--- src/rtl/out_shift_ctrl_pkg.sv ---
// out_shift_pkg: shared state type and default geometry for the output shift controller and its bank
package out_shift_pkg;

    typedef enum logic {
        LOAD,
        SHIFT
    } oshift_state_t;

    localparam int OSH_N1 = 76;
    localparam int OSH_N2 = 7;

endpackage

--- src/rtl/out_shift_ctrl.sv ---
// out_shift_ctrl: load/shift sequencer for an N2-lane x N1-bit parallel-load / serial-shift output bank
//   clk_i           : system clock, rising edge
//   rst_ni          : asynchronous active-low reset
//   enable_i        : global run enable, 0 freezes controller and bank
//   flush_i         : synchronous abort of the current frame
//   in_valid_i      : upstream word available on the bank input bus
//   in_ready_o      : a word is accepted this cycle
//   out_ready_i     : downstream consumes the current bit-slice this cycle
//   out_valid_o     : bank outputs hold a valid bit-slice
//   sel_shift_o     : bank control, 1 = shift bits within lanes, 0 = load/shift words
//   sel_keep_o      : bank control, 1 = hold all contents
//   frame_start_o   : current valid slice is the first (MSB) slice of the frame
//   frame_end_o     : current valid slice is the last slice of the frame
//   frame_count_o   : completed frames, wraps modulo 2^FCW
module out_shift_ctrl
    import out_shift_pkg::*;
#(
    parameter int N1  = OSH_N1,
    parameter int N2  = OSH_N2,
    parameter int FCW = 16
) (
    input  logic           clk_i,
    input  logic           rst_ni,
    input  logic           enable_i,
    input  logic           flush_i,
    input  logic           in_valid_i,
    output logic           in_ready_o,
    input  logic           out_ready_i,
    output logic           out_valid_o,
    output logic           sel_shift_o,
    output logic           sel_keep_o,
    output logic           frame_start_o,
    output logic           frame_end_o,
    output logic [FCW-1:0] frame_count_o
);

    localparam int WW = (N2 > 1) ? $clog2(N2) : 1;
    localparam int BW = (N1 > 1) ? $clog2(N1) : 1;
    localparam logic [WW-1:0] WORD_LAST = WW'(N2 - 1);
    localparam logic [BW-1:0] BIT_LAST  = BW'(N1 - 1);

    oshift_state_t  state_q, state_d;
    logic [WW-1:0]  word_q, word_d;
    logic [BW-1:0]  bit_q, bit_d;
    logic [FCW-1:0] fc_q, fc_d;
    logic           load_fire, shift_fire;

    // in_ready is held low while in reset so the bank is guaranteed to keep its contents
    always_comb begin
        in_ready_o    = rst_ni & (state_q == LOAD) & enable_i & !flush_i;
        out_valid_o   = (state_q == SHIFT) & enable_i & !flush_i;
        load_fire     = in_valid_i & in_ready_o;
        shift_fire    = out_valid_o & out_ready_i;
        sel_shift_o   = (state_q == SHIFT);
        sel_keep_o    = !(load_fire | shift_fire);
        frame_start_o = out_valid_o & (bit_q == '0);
        frame_end_o   = out_valid_o & (bit_q == BIT_LAST);
        frame_count_o = fc_q;
    end

    always_comb begin
        state_d = state_q;
        word_d  = word_q;
        bit_d   = bit_q;
        fc_d    = fc_q;
        if (flush_i) begin
            state_d = LOAD;
            word_d  = '0;
            bit_d   = '0;
        end else if (load_fire) begin
            word_d  = (word_q == WORD_LAST) ? '0 : word_q + WW'(1);
            bit_d   = (word_q == WORD_LAST) ? '0 : bit_q;
            state_d = (word_q == WORD_LAST) ? SHIFT : LOAD;
        end else if (shift_fire) begin
            bit_d   = (bit_q == BIT_LAST) ? '0 : bit_q + BW'(1);
            fc_d    = (bit_q == BIT_LAST) ? fc_q + FCW'(1) : fc_q;
            state_d = (bit_q == BIT_LAST) ? LOAD : SHIFT;
        end
    end

    always_ff @(posedge clk_i or negedge rst_ni) begin
        if (!rst_ni) begin
            state_q <= LOAD;
            word_q  <= '0;
            bit_q   <= '0;
            fc_q    <= '0;
        end else begin
            state_q <= state_d;
            word_q  <= word_d;
            bit_q   <= bit_d;
            fc_q    <= fc_d;
        end
    end

endmodule

--- config.mk ---
export PLATFORM = asap7
export DESIGN_NAME = out_shift_ctrl
export DESIGN_NICKNAME = d
export VERILOG_FILES = /design/src/rtl/out_shift_ctrl_pkg.sv /design/src/rtl/out_shift_ctrl.sv
export SDC_FILE = /design/constraint.sdc
export NUM_CORES = 1
export LEC_CHECK = 0
export BUFFER_PORTS_ARGS = -buffer_cell BUFx2_ASAP7_75t_R
export CORE_AREA = 1 1 6.5 10.7
export CORNER = TC
export CTS_BUF_LIST = BUFx4_ASAP7_75t_R
export DETAILED_ROUTE_END_ITERATION = 10
export DIE_AREA = 0 0 7.5 11.7
export MAX_ROUTING_LAYER = M5
export PLACE_DENSITY = 0.66
export SLEW_MARGIN = 10
export SYNTH_ARGS = -nofsm -noshare
export SYNTH_HDL_FRONTEND = slang
export SYNTH_SLANG_ARGS = --single-unit
--- constraint.sdc ---
# times in ps, capacitances in fF
create_clock -name clk_i -period 350 [get_ports clk_i]
set_clock_uncertainty 5 [all_clocks]
set_input_delay 17.5 -clock clk_i [delete_from_list [all_inputs] [get_ports clk_i]]
set_output_delay 17.5 -clock clk_i [all_outputs]
set_load 2 [all_outputs]
Word level (Yosys, flattened, before mapping)
Index checks and enable logic that the tools add are counted.
Word-level totals
  bits in registers: 27
  output and inout bits: 22
Operators by class
  add/subtract/negate cells: 3
  equal/unequal tests: 3
  reductions and logical operators: 7
  bitwise operators: 13
  muxes and demuxes: 13
Operator list (count)
  7-bit 2-to-1 mux: 5
  16-bit by 1-bit adder with 16-bit output (second input constant): 1
  1-bit AND: 9
  3-bit 2-to-1 mux: 3
  7-bit by 1-bit adder with 7-bit output (second input constant): 1
  7-bit == test (second input constant): 1
  7-bit logical NOT: 1
  1-bit 2-to-1 mux: 5
  4-bit AND reduction: 1
  3-bit by 1-bit adder with 3-bit output (second input constant): 1
  3-bit == test (second input constant): 1
  3-bit by 2-bit != test with 1-bit output (second input constant): 1
  1-bit NOT: 3
  3-bit nonzero test: 1
  1-bit logical NOT: 2
  2-bit AND reduction: 1
  2-bit nonzero test: 1
  1-bit bitwise OR: 1

Logic depth before layout (Yosys ltp)
Gate-level depths: netlist (run 1).
  word-level depth: 7
  depth in mapped cells: 7

Least setup slack after synthesis (run 1)
OpenSTA, ideal clock, no wires.
  path kind: reg-to-reg
  from: reg bit_q[1]
  to: reg fc_q[9], in the netlist frame_count_o[9]
  cell stages (with the launch flop): 7
  data arrival time: 305.4 ps
  slack: 13.2 ps
  setup time: 26.5 ps
  period minus slack after synthesis: 336.8 ps
  cells stage by stage: DFFASRHQNx1 > OR4x1 > OR4x1 > OR5x1 > BUFx6f > OR4x1 > XNOR2x1
Between the ends
  word-level cells in the longest chain between the ends: 2
Ends and longest elaborated chain
  start, declared: RTL line out_shift_ctrl.sv:44  | logic [BW-1:0] bit_q, bit_d;
  start signal, assigned: RTL line out_shift_ctrl.sv:90  | bit_q <= bit_d;
  7-bit == test: RTL line out_shift_ctrl.sv:76  | fc_d = (bit_q == BIT_LAST) ? fc_q + FCW'(1) : fc_q;
  4-bit AND reduction (no line)
  end signal, assigned: RTL line out_shift_ctrl.sv:86  | fc_q <= '0;
  end signal, assigned: RTL line out_shift_ctrl.sv:91  | fc_q <= fc_d;
  end, declared: RTL line out_shift_ctrl.sv:45  | logic [FCW-1:0] fc_q, fc_d;
No other way between the ends.
A chain may end at the register's enable or synchronous reset.

Final worst setup path (run 1)
  from: reg bit_q[6]
  to: reg fc_q[11], in the netlist frame_count_o[11]
Same word-level chain as after synthesis.

==> results.toml, run 1 <==
[drt]
first_pass_iters = 2
first_iter_violations = 32
drt-m2-wl_um = 141
drt-wirelength-per-cell_um = 1.339
ant_nets = 0
viasPerCell = 5.288
vias = 1544
wl_m3_um = 209
m4_wirelength_um = 22
drc = 0
drt_wl_total_um = 391

[logic_synthesis]
synth_area_per_cell_sq_um = 0.1438
ys_ff_latch = 27
yosysSeqAreaShare = 0.4506
async_flop_share = 1.000
syn_inst = 158
synth_fa_ha_area_frac = 0
synth-xor-area-share = 0.09371
ys.warnings.count = 1
synthSimpleGateAreaFrac = 0.2413
synth_compound_area_frac = 0.1418
synth-main-ff-cell = "DFFASRHQNx1"
synth_comb_area_leader = "simple AND/OR/NAND/NOR gates"
synth_cell_type_count = 25
netlist_area_sq_um = 22.72

[finish]
drive_gt1_frac = 0.3468
num-nets-final = 229
post-route-util = 0.5579
fin_area_sq_um = 28.75
fin_cells = 292
syn_to_final_growth_pct = 26.57
diodes = 0

[power]
pwr-share-seq = 0.436
pwr-share-comb = 0.272
sw_frac_of_total = 0.3438
clkPwrFrac = 0.293
p_per_area_nw_per_um2 = 5517
fin_total_pwr_mw = 0.1586
switching_power_mw = 0.05453
intPower_mw = 0.1041
ir_drop_mv = 4.225
leakage_nw = 20.54

[sta]
hold_viol_final = 0
slew_headroom = 0.7159
finalMaxSlewViolations = 0
min_period_ps = 341.4
worstMarginPinSlew_ps = 90.91
fin_crit_sh = 0.9755
rsz0062_at_grt = "no"
fin_ws_ps = 8.570
max_freq_ghz = 2.929
tns_ps = 0
whs_ps = 1.107
setup_viol = 0

[setup_path]
worstReg2RegEnd = "frame_count_o[11]"
start_kind = "flop"
worstPathMaxFanout = 12
path_class = "reg -> reg"
crit_required_ps = 383
rr_worst_depth = 5
rrSetupSlack_ps = 9
cp.arrival_ps = 375
crit-reg2reg-launch = "bit_q[6]"
cp-end-kind = "flop"

[floorplanning]
design.die.area_sq_um = 87.75
die_w_um = 7.500
start_util = 0.4407
pin_count = 28
dieHeight_um = 11.70
core-area_sq_um = 51.54
rows = 35

[place]
gp_congestion = 0.5760
post-dp-hpwl_um = 315.9
dp_slack_ps = 14.78
dpl.cell_count = 284
portBuffers = 27
placed_area_sq_um = 28.05

[min_path]
hold_class = "in -> reg"
holdCritStartpoint = "flush_i"
holdPathEnd = "word_q[2]"
holdPathStages = 4

[grt]
grt_pass1_wl_um = 661
grt_use_total = 0.07386
grt_max_degree = 29
grt-ovfl-total = 0
grt_pass1_vias = 1541

[cts]
cts_tree = "built"
htreeDepth = 1
postCtsSetupRepairBufs = 0
cts_buffers = 3
clk_path_buf_depth = 2
cts.reportedPaths.clkPinSlew_ps = 27
clock_latency_ps = 54
root_buffer = "BUFx4"
clock-sinks = 27

[status]
status = "finished clean"

[job]
drv_cap = 0
-- cells in the mapped netlist, drive strengths merged (2+ instances only) --
| library cell | instances | area share |
|---|---|---|
| XNOR2 | 13 | 0.094 |
| OA21 | 3 | 0.013 |
| BUF | 5 | 0.022 |
| AND5 | 2 | 0.010 |
| INV | 25 | 0.048 |
| DFFASRHQN | 27 | 0.45 |
| OA211 | 2 | 0.010 |
| AND4 | 2 | 0.0090 |
| OR2 | 8 | 0.031 |
| AND2 | 10 | 0.039 |
| OAI21 | 11 | 0.056 |
| OR4 | 9 | 0.040 |
| NAND2 | 9 | 0.035 |
| OR3 | 12 | 0.046 |
| AO21 | 8 | 0.031 |
| NOR2 | 5 | 0.019 |
-- worst max-delay path, stage by stage (launching register included) --
cell and delay [ps]:
DFFASRHQNx1 72, OR4x1 46, OR4x1 42, OR5x1 81, OR4x1 48, XNOR2x2 30
-- metal layers --
layer / vias to the layer above / part of all wire / global-route usage
M1: 619 / - / -
M2: 847 / 0.36 / 0.1106
M3: 60 / 0.53 / 0.1294
M4: 18 / 0.056 / 0.01294
M5: 0 / 0.046 / 0.02062
M6: 0 / 0 / -
M7: - / 0 / -
-- layout by cell type (no fill, tap or decap), drive strengths merged --
cell type  instances
DFFASRHQN         27
OA221              1
OA211              2
INV               25
NAND2              9
AND4               2
AND2              10
OA21               3
XNOR2             13
AOI21              1
OR4                9
OR2                8
OR5                1
AO221              1
AO21               8
OR3               12
BUF               43
NAND3              1
AOI221             1
TIEHI             27
OAI21             11
NOR2               5
AND5               2
-- timing repair --
| action | CTS | global route |
|---|---|---|
| hold endpoints to repair | 30 | 0 |
| endpoints found under the setup margin | 0 | 0 |
| hold buffers | 4 | 0 |
| gates resized for setup | 0 | 0 |
-- state kept, by name (all words and copies together), names as in the netlist --
signal         flops
frame_count_o     16
word_q             3
sel_shift_o        1
bit_q              7
-- worst max path at each step --
stage | startpoint | endpoint | slack (ps) | cells after the start
final | bit_q[6] | frame_count_o[11] | 9 | 5
after global routing | bit_q[6] | frame_count_o[11] | 2 | 5
after detailed placement | bit_q[6] | frame_count_o[11] | 15 | 5
after global placement | bit_q[6] | frame_count_o[11] | 18 | 5
after CTS | bit_q[6] | frame_count_o[11] | 10 | 5
after floorplan | bit_q[1] | frame_count_o[9] | 13 | 6
-- layout make-up --
class / count / area [sq um]
tie cells: 27 / 1.181
well taps: 70 / 2.041
multi-input cells: 100 / 10.83
inverters: 25 / 1.094
flip-flops and latches: 27 / 10.24
repair buffers: 39 / 2.960
clock buffers: 4 / 0.4082
fillers: 329 / 22.79
-- cells by family (layout without fill, tap and decap cells) --
| kind of cell | Yosys count | in the layout |
|---|---|---|
| AOI/OAI and AO/OA | 28 | 28 |
| xor gates and xnor gates | 13 | 13 |
| buffers and inverters | 30 | 68 |
| DFF | 27 | 27 |
| other | 1 | 27 |
| and+or+nand+nor | 59 | 59 |
-- power groups by stage --
stage	Combinational, mW	Sequential (mW)	Clock (mW)
2_1_floorplan	0.0325	0.0710	0
3_3_place_gp	0.0426	0.0711	0
3_5_place_dp	0.0426	0.0711	0
4_1_cts	0.0435	0.0691	0.0479
5_1_grt	0.0458	0.0694	0.0502
6_report	0.0431	0.0691	0.0464
Note: power is estimated with default switching activity, not from simulation.
==> inputs of run 2 (changes only) <==
--- a/config.mk
+++ b/config.mk
@@ -6,13 +6,14 @@
 export NUM_CORES = 1
 export LEC_CHECK = 0
 export BUFFER_PORTS_ARGS = -buffer_cell BUFx2_ASAP7_75t_R
+export CAP_MARGIN = 0
 export CORE_AREA = 1 1 6.5 10.7
 export CORNER = TC
 export CTS_BUF_LIST = BUFx4_ASAP7_75t_R
 export DETAILED_ROUTE_END_ITERATION = 10
 export DIE_AREA = 0 0 7.5 11.7
 export MAX_ROUTING_LAYER = M5
-export PLACE_DENSITY = 0.66
+export PLACE_DENSITY = 0.68
 export SLEW_MARGIN = 10
 export SYNTH_ARGS = -nofsm -noshare
 export SYNTH_HDL_FRONTEND = slang
==> constraint.sdc (replaced) <==
# times in ps, capacitances in fF
create_clock -name clk_i -period 301 [get_ports clk_i]
set_clock_uncertainty 5 [all_clocks]
set_input_delay 15.05 -clock clk_i [delete_from_list [all_inputs] [get_ports clk_i]]
set_output_delay 15.05 -clock clk_i [all_outputs]
set_load 2 [all_outputs]
==> run 2 against run 1 <==
  * Die area is the same
  * Sequential share of layout area shrank 1.5 points
  * Critical endpoint unchanged
  * The run now ends with setup timing unresolved
  * Setup slack got worse by 18 ps
==> results.toml, run 2 (synthesis gave the netlist of run 1 again) <==
[status]
status = "finished, violations left"
violations = "setup timing"

[finish]
final_common_cell = "BUFx2"
num-nets-final = 243
final_cell_mix = "BUFx2, DFFASRHQNx1, TIEHIx1"
largest_reg_flops = 16
nFillCells = 322
syn_to_final_growth_pct = 32.22
diodes = 0
fin_cells = 306
drive_gt1_frac = 0.3856
fin_area_sq_um = 30.03

[cts]
clk_path_buf_depth = 2
cts.reportedPaths.clkPinSlew_ps = 30
clock_latency_ps = 56
htreeDepth = 1
cts_tree = "built"
root_buffer = "BUFx4"
clock-sinks = 27
cts_buffers = 3

[floorplanning]
rows = 35
pin_count = 28
core-area_sq_um = 51.54
dieHeight_um = 11.70
design.die.area_sq_um = 87.75
die_w_um = 7.500
start_util = 0.4407

[grt]
grt_max_degree = 20
grt_pass1_vias = 1564
grt_use_total = 0.07796
grt_pass1_wl_um = 694
grt-ovfl-total = 0

[sta]
tns_ps = -24.57
fin_crit_sh = 1.031
finalMaxSlewViolations = 0
hold_viol_final = 0
rsz0062_at_grt = "yes"
slew_headroom = 0.7306
min_period_ps = 310.3
fin_ws_ps = -9.299
setup_viol = 6
max_freq_ghz = 3.223
worstMarginPinSlew_ps = 86.21

[job]
drv_cap = 0

[setup_path]
crit_required_ps = 337
path_class = "reg -> reg"
worstPathMaxFanout = 6
rr_worst_depth = 6
cp-end-kind = "flop"
start_kind = "flop"
cp.arrival_ps = 346

[drt]
first_iter_violations = 31
ant_nets = 0
drc = 0
drt-wirelength-per-cell_um = 1.333
drt_wl_total_um = 408
first_pass_iters = 2
viasPerCell = 5.317
vias = 1627

[place]
gp_congestion = 0.5510
placed_area_sq_um = 28.90
dpl.cell_count = 293
post-dp-hpwl_um = 335.3
portBuffers = 27

[min_path]
hold_class = "in -> reg"
holdPathStages = 4

[power]
p_per_area_nw_per_um2 = 6143
leakage_nw = 23.37
ir_drop_mv = 3.776
==> run 2: final timing paths <==
check                                       start           endpoint  slack, ps
worst min register to register  frame_count_o[15]  frame_count_o[15]         59
worst max-delay path                     bit_q[6]  frame_count_o[11]         -9
min in group asynchronous                  rst_ni           bit_q[6]          1
worst min-delay path                      flush_i          word_q[2]        0.8
worst max register to register           bit_q[6]  frame_count_o[11]         -9
max in group asynchronous                  rst_ni  frame_count_o[11]        262
==> run 2: cell type report <==
type                    instances  area (sq um)  share of cell area
multi-input cells             100         10.83              0.3607
flip-flops and latches         27         10.24              0.3408
repair buffers                 53         4.287              0.1427
well taps                      70         2.041             0.06796
tie cells                      27         1.181             0.03932
inverters                      25         1.094             0.03641
clock buffers                   3        0.3062             0.01019
clock inverters                 1       0.05832            0.001942
==> run 2: per-stage QoR <==
step,util,power (mW),setup WS (ps),hold slack (ps)
after floorplan,-,0.1204,-30.59,-11.11
after global placement,0.5607,0.1337,-0.01696,15.53
after detailed placement,0.5607,0.1340,-1.691,15.71
after CTS,0.5762,0.1841,-7.277,1.038
after global routing,0.5827,0.1910,-15.53,1.488
final,0.5827,0.1845,-9.299,0.7595
==> run 2: routing by layer <==
metal | GRT usage | up-vias | wire length [um]
M7 | - | - | 0
M3 | 0.1360 | 58 | 227
M1 | - | 647 | -
M5 | 0.01687 | 0 | 12
M2 | 0.1196 | 907 | 142
M6 | - | 0 | 0
M4 | 0.01618 | 15 | 25
==> run 2: repair_timing <==
action                                 in CTS  in global routing
endpoints found under the hold margin      30                  0
gates resized for setup                     0                  2
setup buffers                               0                  3
pin swaps                                   5                  5
hold buffers                                5                  0
cloned                                      1                  0
setup endpoints to repair                   4                 11
==> run 2: power breakdown <==
part	total [mW]	leakage (nW)	internal [mW]	switching, mW
sequential	0.0797	4.14	0.0753	0.00436
combinational	0.0546	18.8	0.0246	0.0300
clock	0.0502	0.409	0.0191	0.0310
total	0.185	23.4	0.119	0.0654
==> run 2: critical path: stages, from the launching register on <==
cell	delay (ps)
DFFASRHQNx1	65
OR4x1	45
OR4x1	38
OR5x1	51
BUFx6f	24
OR4x1	38
XNOR2x2	29
==> inputs of run 3 (changes only) <==
--- a/config.mk
+++ b/config.mk
@@ -13,7 +13,7 @@
 export DETAILED_ROUTE_END_ITERATION = 10
 export DIE_AREA = 0 0 7.5 11.7
 export MAX_ROUTING_LAYER = M5
-export PLACE_DENSITY = 0.68
+export PLACE_DENSITY = 0.8
 export SLEW_MARGIN = 10
 export SYNTH_ARGS = -nofsm -noshare
 export SYNTH_HDL_FRONTEND = slang
==> run 3 against run 2 <==
  * The flow still finishes with violations (setup timing)
  * Die area is the same
  * Clock power is essentially flat
  * Core utilization shrank 0.31 points
  * Final cell count shrank 0.65%
  * Flip-flop and latch count is the same
  * Setup slack gained 3.4 ps
  * Non-clock buffer count shrank 2
  * Critical path depth is the same
  * Total power grew 0.39%
  * Highest routed layer unchanged
==> results.toml, run 3 (synthesis gave the netlist of run 1 again) <==
[status]
status = "finished, violations left"
violations = "setup timing"

[finish]
diodes = 0
largest_reg_flops = 16
final_cell_mix = "BUFx2, DFFASRHQNx1, TIEHIx1"
drive_gt1_frac = 0.3803
final_common_cell = "BUFx2"
fin_area_sq_um = 29.87
num-nets-final = 241
syn_to_final_growth_pct = 31.51
fin_cells = 304

[sta]
max_freq_ghz = 3.258
fin_ws_ps = -5.895
worstMarginPinSlew_ps = 89.40
slew_headroom = 0.7206
min_period_ps = 306.9
rsz0062_at_grt = "yes"
finalMaxSlewViolations = 0
fin_crit_sh = 1.020
tns_ps = -32.30
hold_viol_final = 0
setup_viol = 9

[setup_path]
crit-reg2reg-launch = "bit_q[1]"
crit_required_ps = 335
path_class = "reg -> reg"
rrSetupSlack_ps = -6
cp.arrival_ps = 341
start_kind = "flop"
endpoint = "frame_count_o[12]"
worstReg2RegEnd = "frame_count_o[12]"
rr_worst_depth = 6
startpoint = "bit_q[1]"
cp-end-kind = "flop"
worstPathMaxFanout = 6

[grt]
m3_usage = 0.1457
grt_max_degree = 29
use_m2 = 0.1167
grt_pass1_wl_um = 714
use_m4 = 0.01433
grt_pass1_vias = 1640
grt_busiest_layer = "M3"
grt_use_total = 0.08116
grt-ovfl-total = 0

[drt]
viasPerCell = 5.362
m4_wirelength_um = 30
first_iter_violations = 41
vias = 1630
ant_nets = 0
drt-m2-wl_um = 145
drt-wirelength-per-cell_um = 1.434
drc = 0
drt_wl_total_um = 436
first_pass_iters = 3
wl_m3_um = 243

[cts]
root_buffer = "BUFx4"
clock_latency_ps = 55
cts.reportedPaths.clkPinSlew_ps = 26
cts_tree = "built"
cts_buffers = 3
clk_path_buf_depth = 2
clock-sinks = 27
htreeDepth = 1

[place]
post-dp-hpwl_um = 339.2
dpl.cell_count = 293
gp_congestion = 0.5604
portBuffers = 27
placed_area_sq_um = 28.90

[floorplanning]
start_util = 0.4407
design.die.area_sq_um = 87.75
rows = 35
dieHeight_um = 11.70
die_w_um = 7.500
pin_count = 28
core-area_sq_um = 51.54

[job]
drv_cap = 0

[power]
p_per_area_nw_per_um2 = 6201
ir_drop_mv = 2.972
leakage_nw = 22.98

[min_path]
hold_class = "in -> reg"
-- run 3: cell types whose count changed in the layout (fill, tap and decap cells not counted) --
cell and change:
BUFx2 -1, BUFx3 -1
-- run 3: worst min path at each step --
| stage | slack [ps] | to | cells past startpoint | from |
|---|---|---|---|---|
| after floorplan | -11 | bit_q[0] | 0 | rst_ni |
| after global placement | 32 | word_q[2] | 2 | flush_i |
| after detailed placement | 33 | word_q[2] | 2 | flush_i |
| after CTS | 0.5 | word_q[2] | 4 | flush_i |
| after global routing | 0.8 | word_q[2] | 4 | flush_i |
| final | 0.8 | word_q[2] | 4 | flush_i |
-- run 3: metrics by stage --
stage,setup WS [ps],hold slack [ps],total power [mW],util
floorplan,-30.59,-11.11,0.1204,-
global placement,0.1475,32.30,0.1340,0.5607
detailed placement,-4.724,33.14,0.1345,0.5607
CTS,-7.632,0.4778,0.1848,0.5734
global route,-12.92,0.8210,0.1924,0.5796
finish,-5.895,0.8175,0.1852,0.5796
-- run 3: layout make-up --
type	count	area (sq um)
timing repair buffer	51	4.126
clock inverter	1	0.05832
multi-input combinational	100	10.83
tie	27	1.181
fill	296	21.67
clock buffer	3	0.3062
inverter	25	1.094
tap	70	2.041
sequential	27	10.24
-- run 3: timing repair --
| action | 4_1_cts | 5_1_grt |
|---|---|---|
| hold endpoints to repair | 28 | 0 |
| pin swaps | 0 | 7 |
| setup buffers | 0 | 2 |
| hold buffers | 4 | 0 |
| endpoints found under the setup margin | 4 | 10 |
| resized for setup | 0 | 2 |
| gates cloned | 0 | 1 |
-- run 3: routing by layer --
layer / share of wire / vias to the layer above
M1: - / 641
M2: 0.33 / 891
M3: 0.56 / 81
M4: 0.069 / 17
M5: 0.037 / 0
M6: 0 / 0
M7: 0 / -
-- run 3: critical path, cell delays in order (launching register included) --
cell	delay, ps
DFFASRHQNx1	64
OR4x1	45
OR4x1	42
OR5x1	47
BUFx6f	24
OR4x1	34
XNOR2x2	30
-- run 3: power by group --
part	total, mW	switching [mW]	internal (mW)	leakage (nW)
clock	0.0504	0.0313	0.0191	0.409
sequential	0.0797	0.00426	0.0754	4.14
combinational	0.0552	0.0304	0.0247	18.4
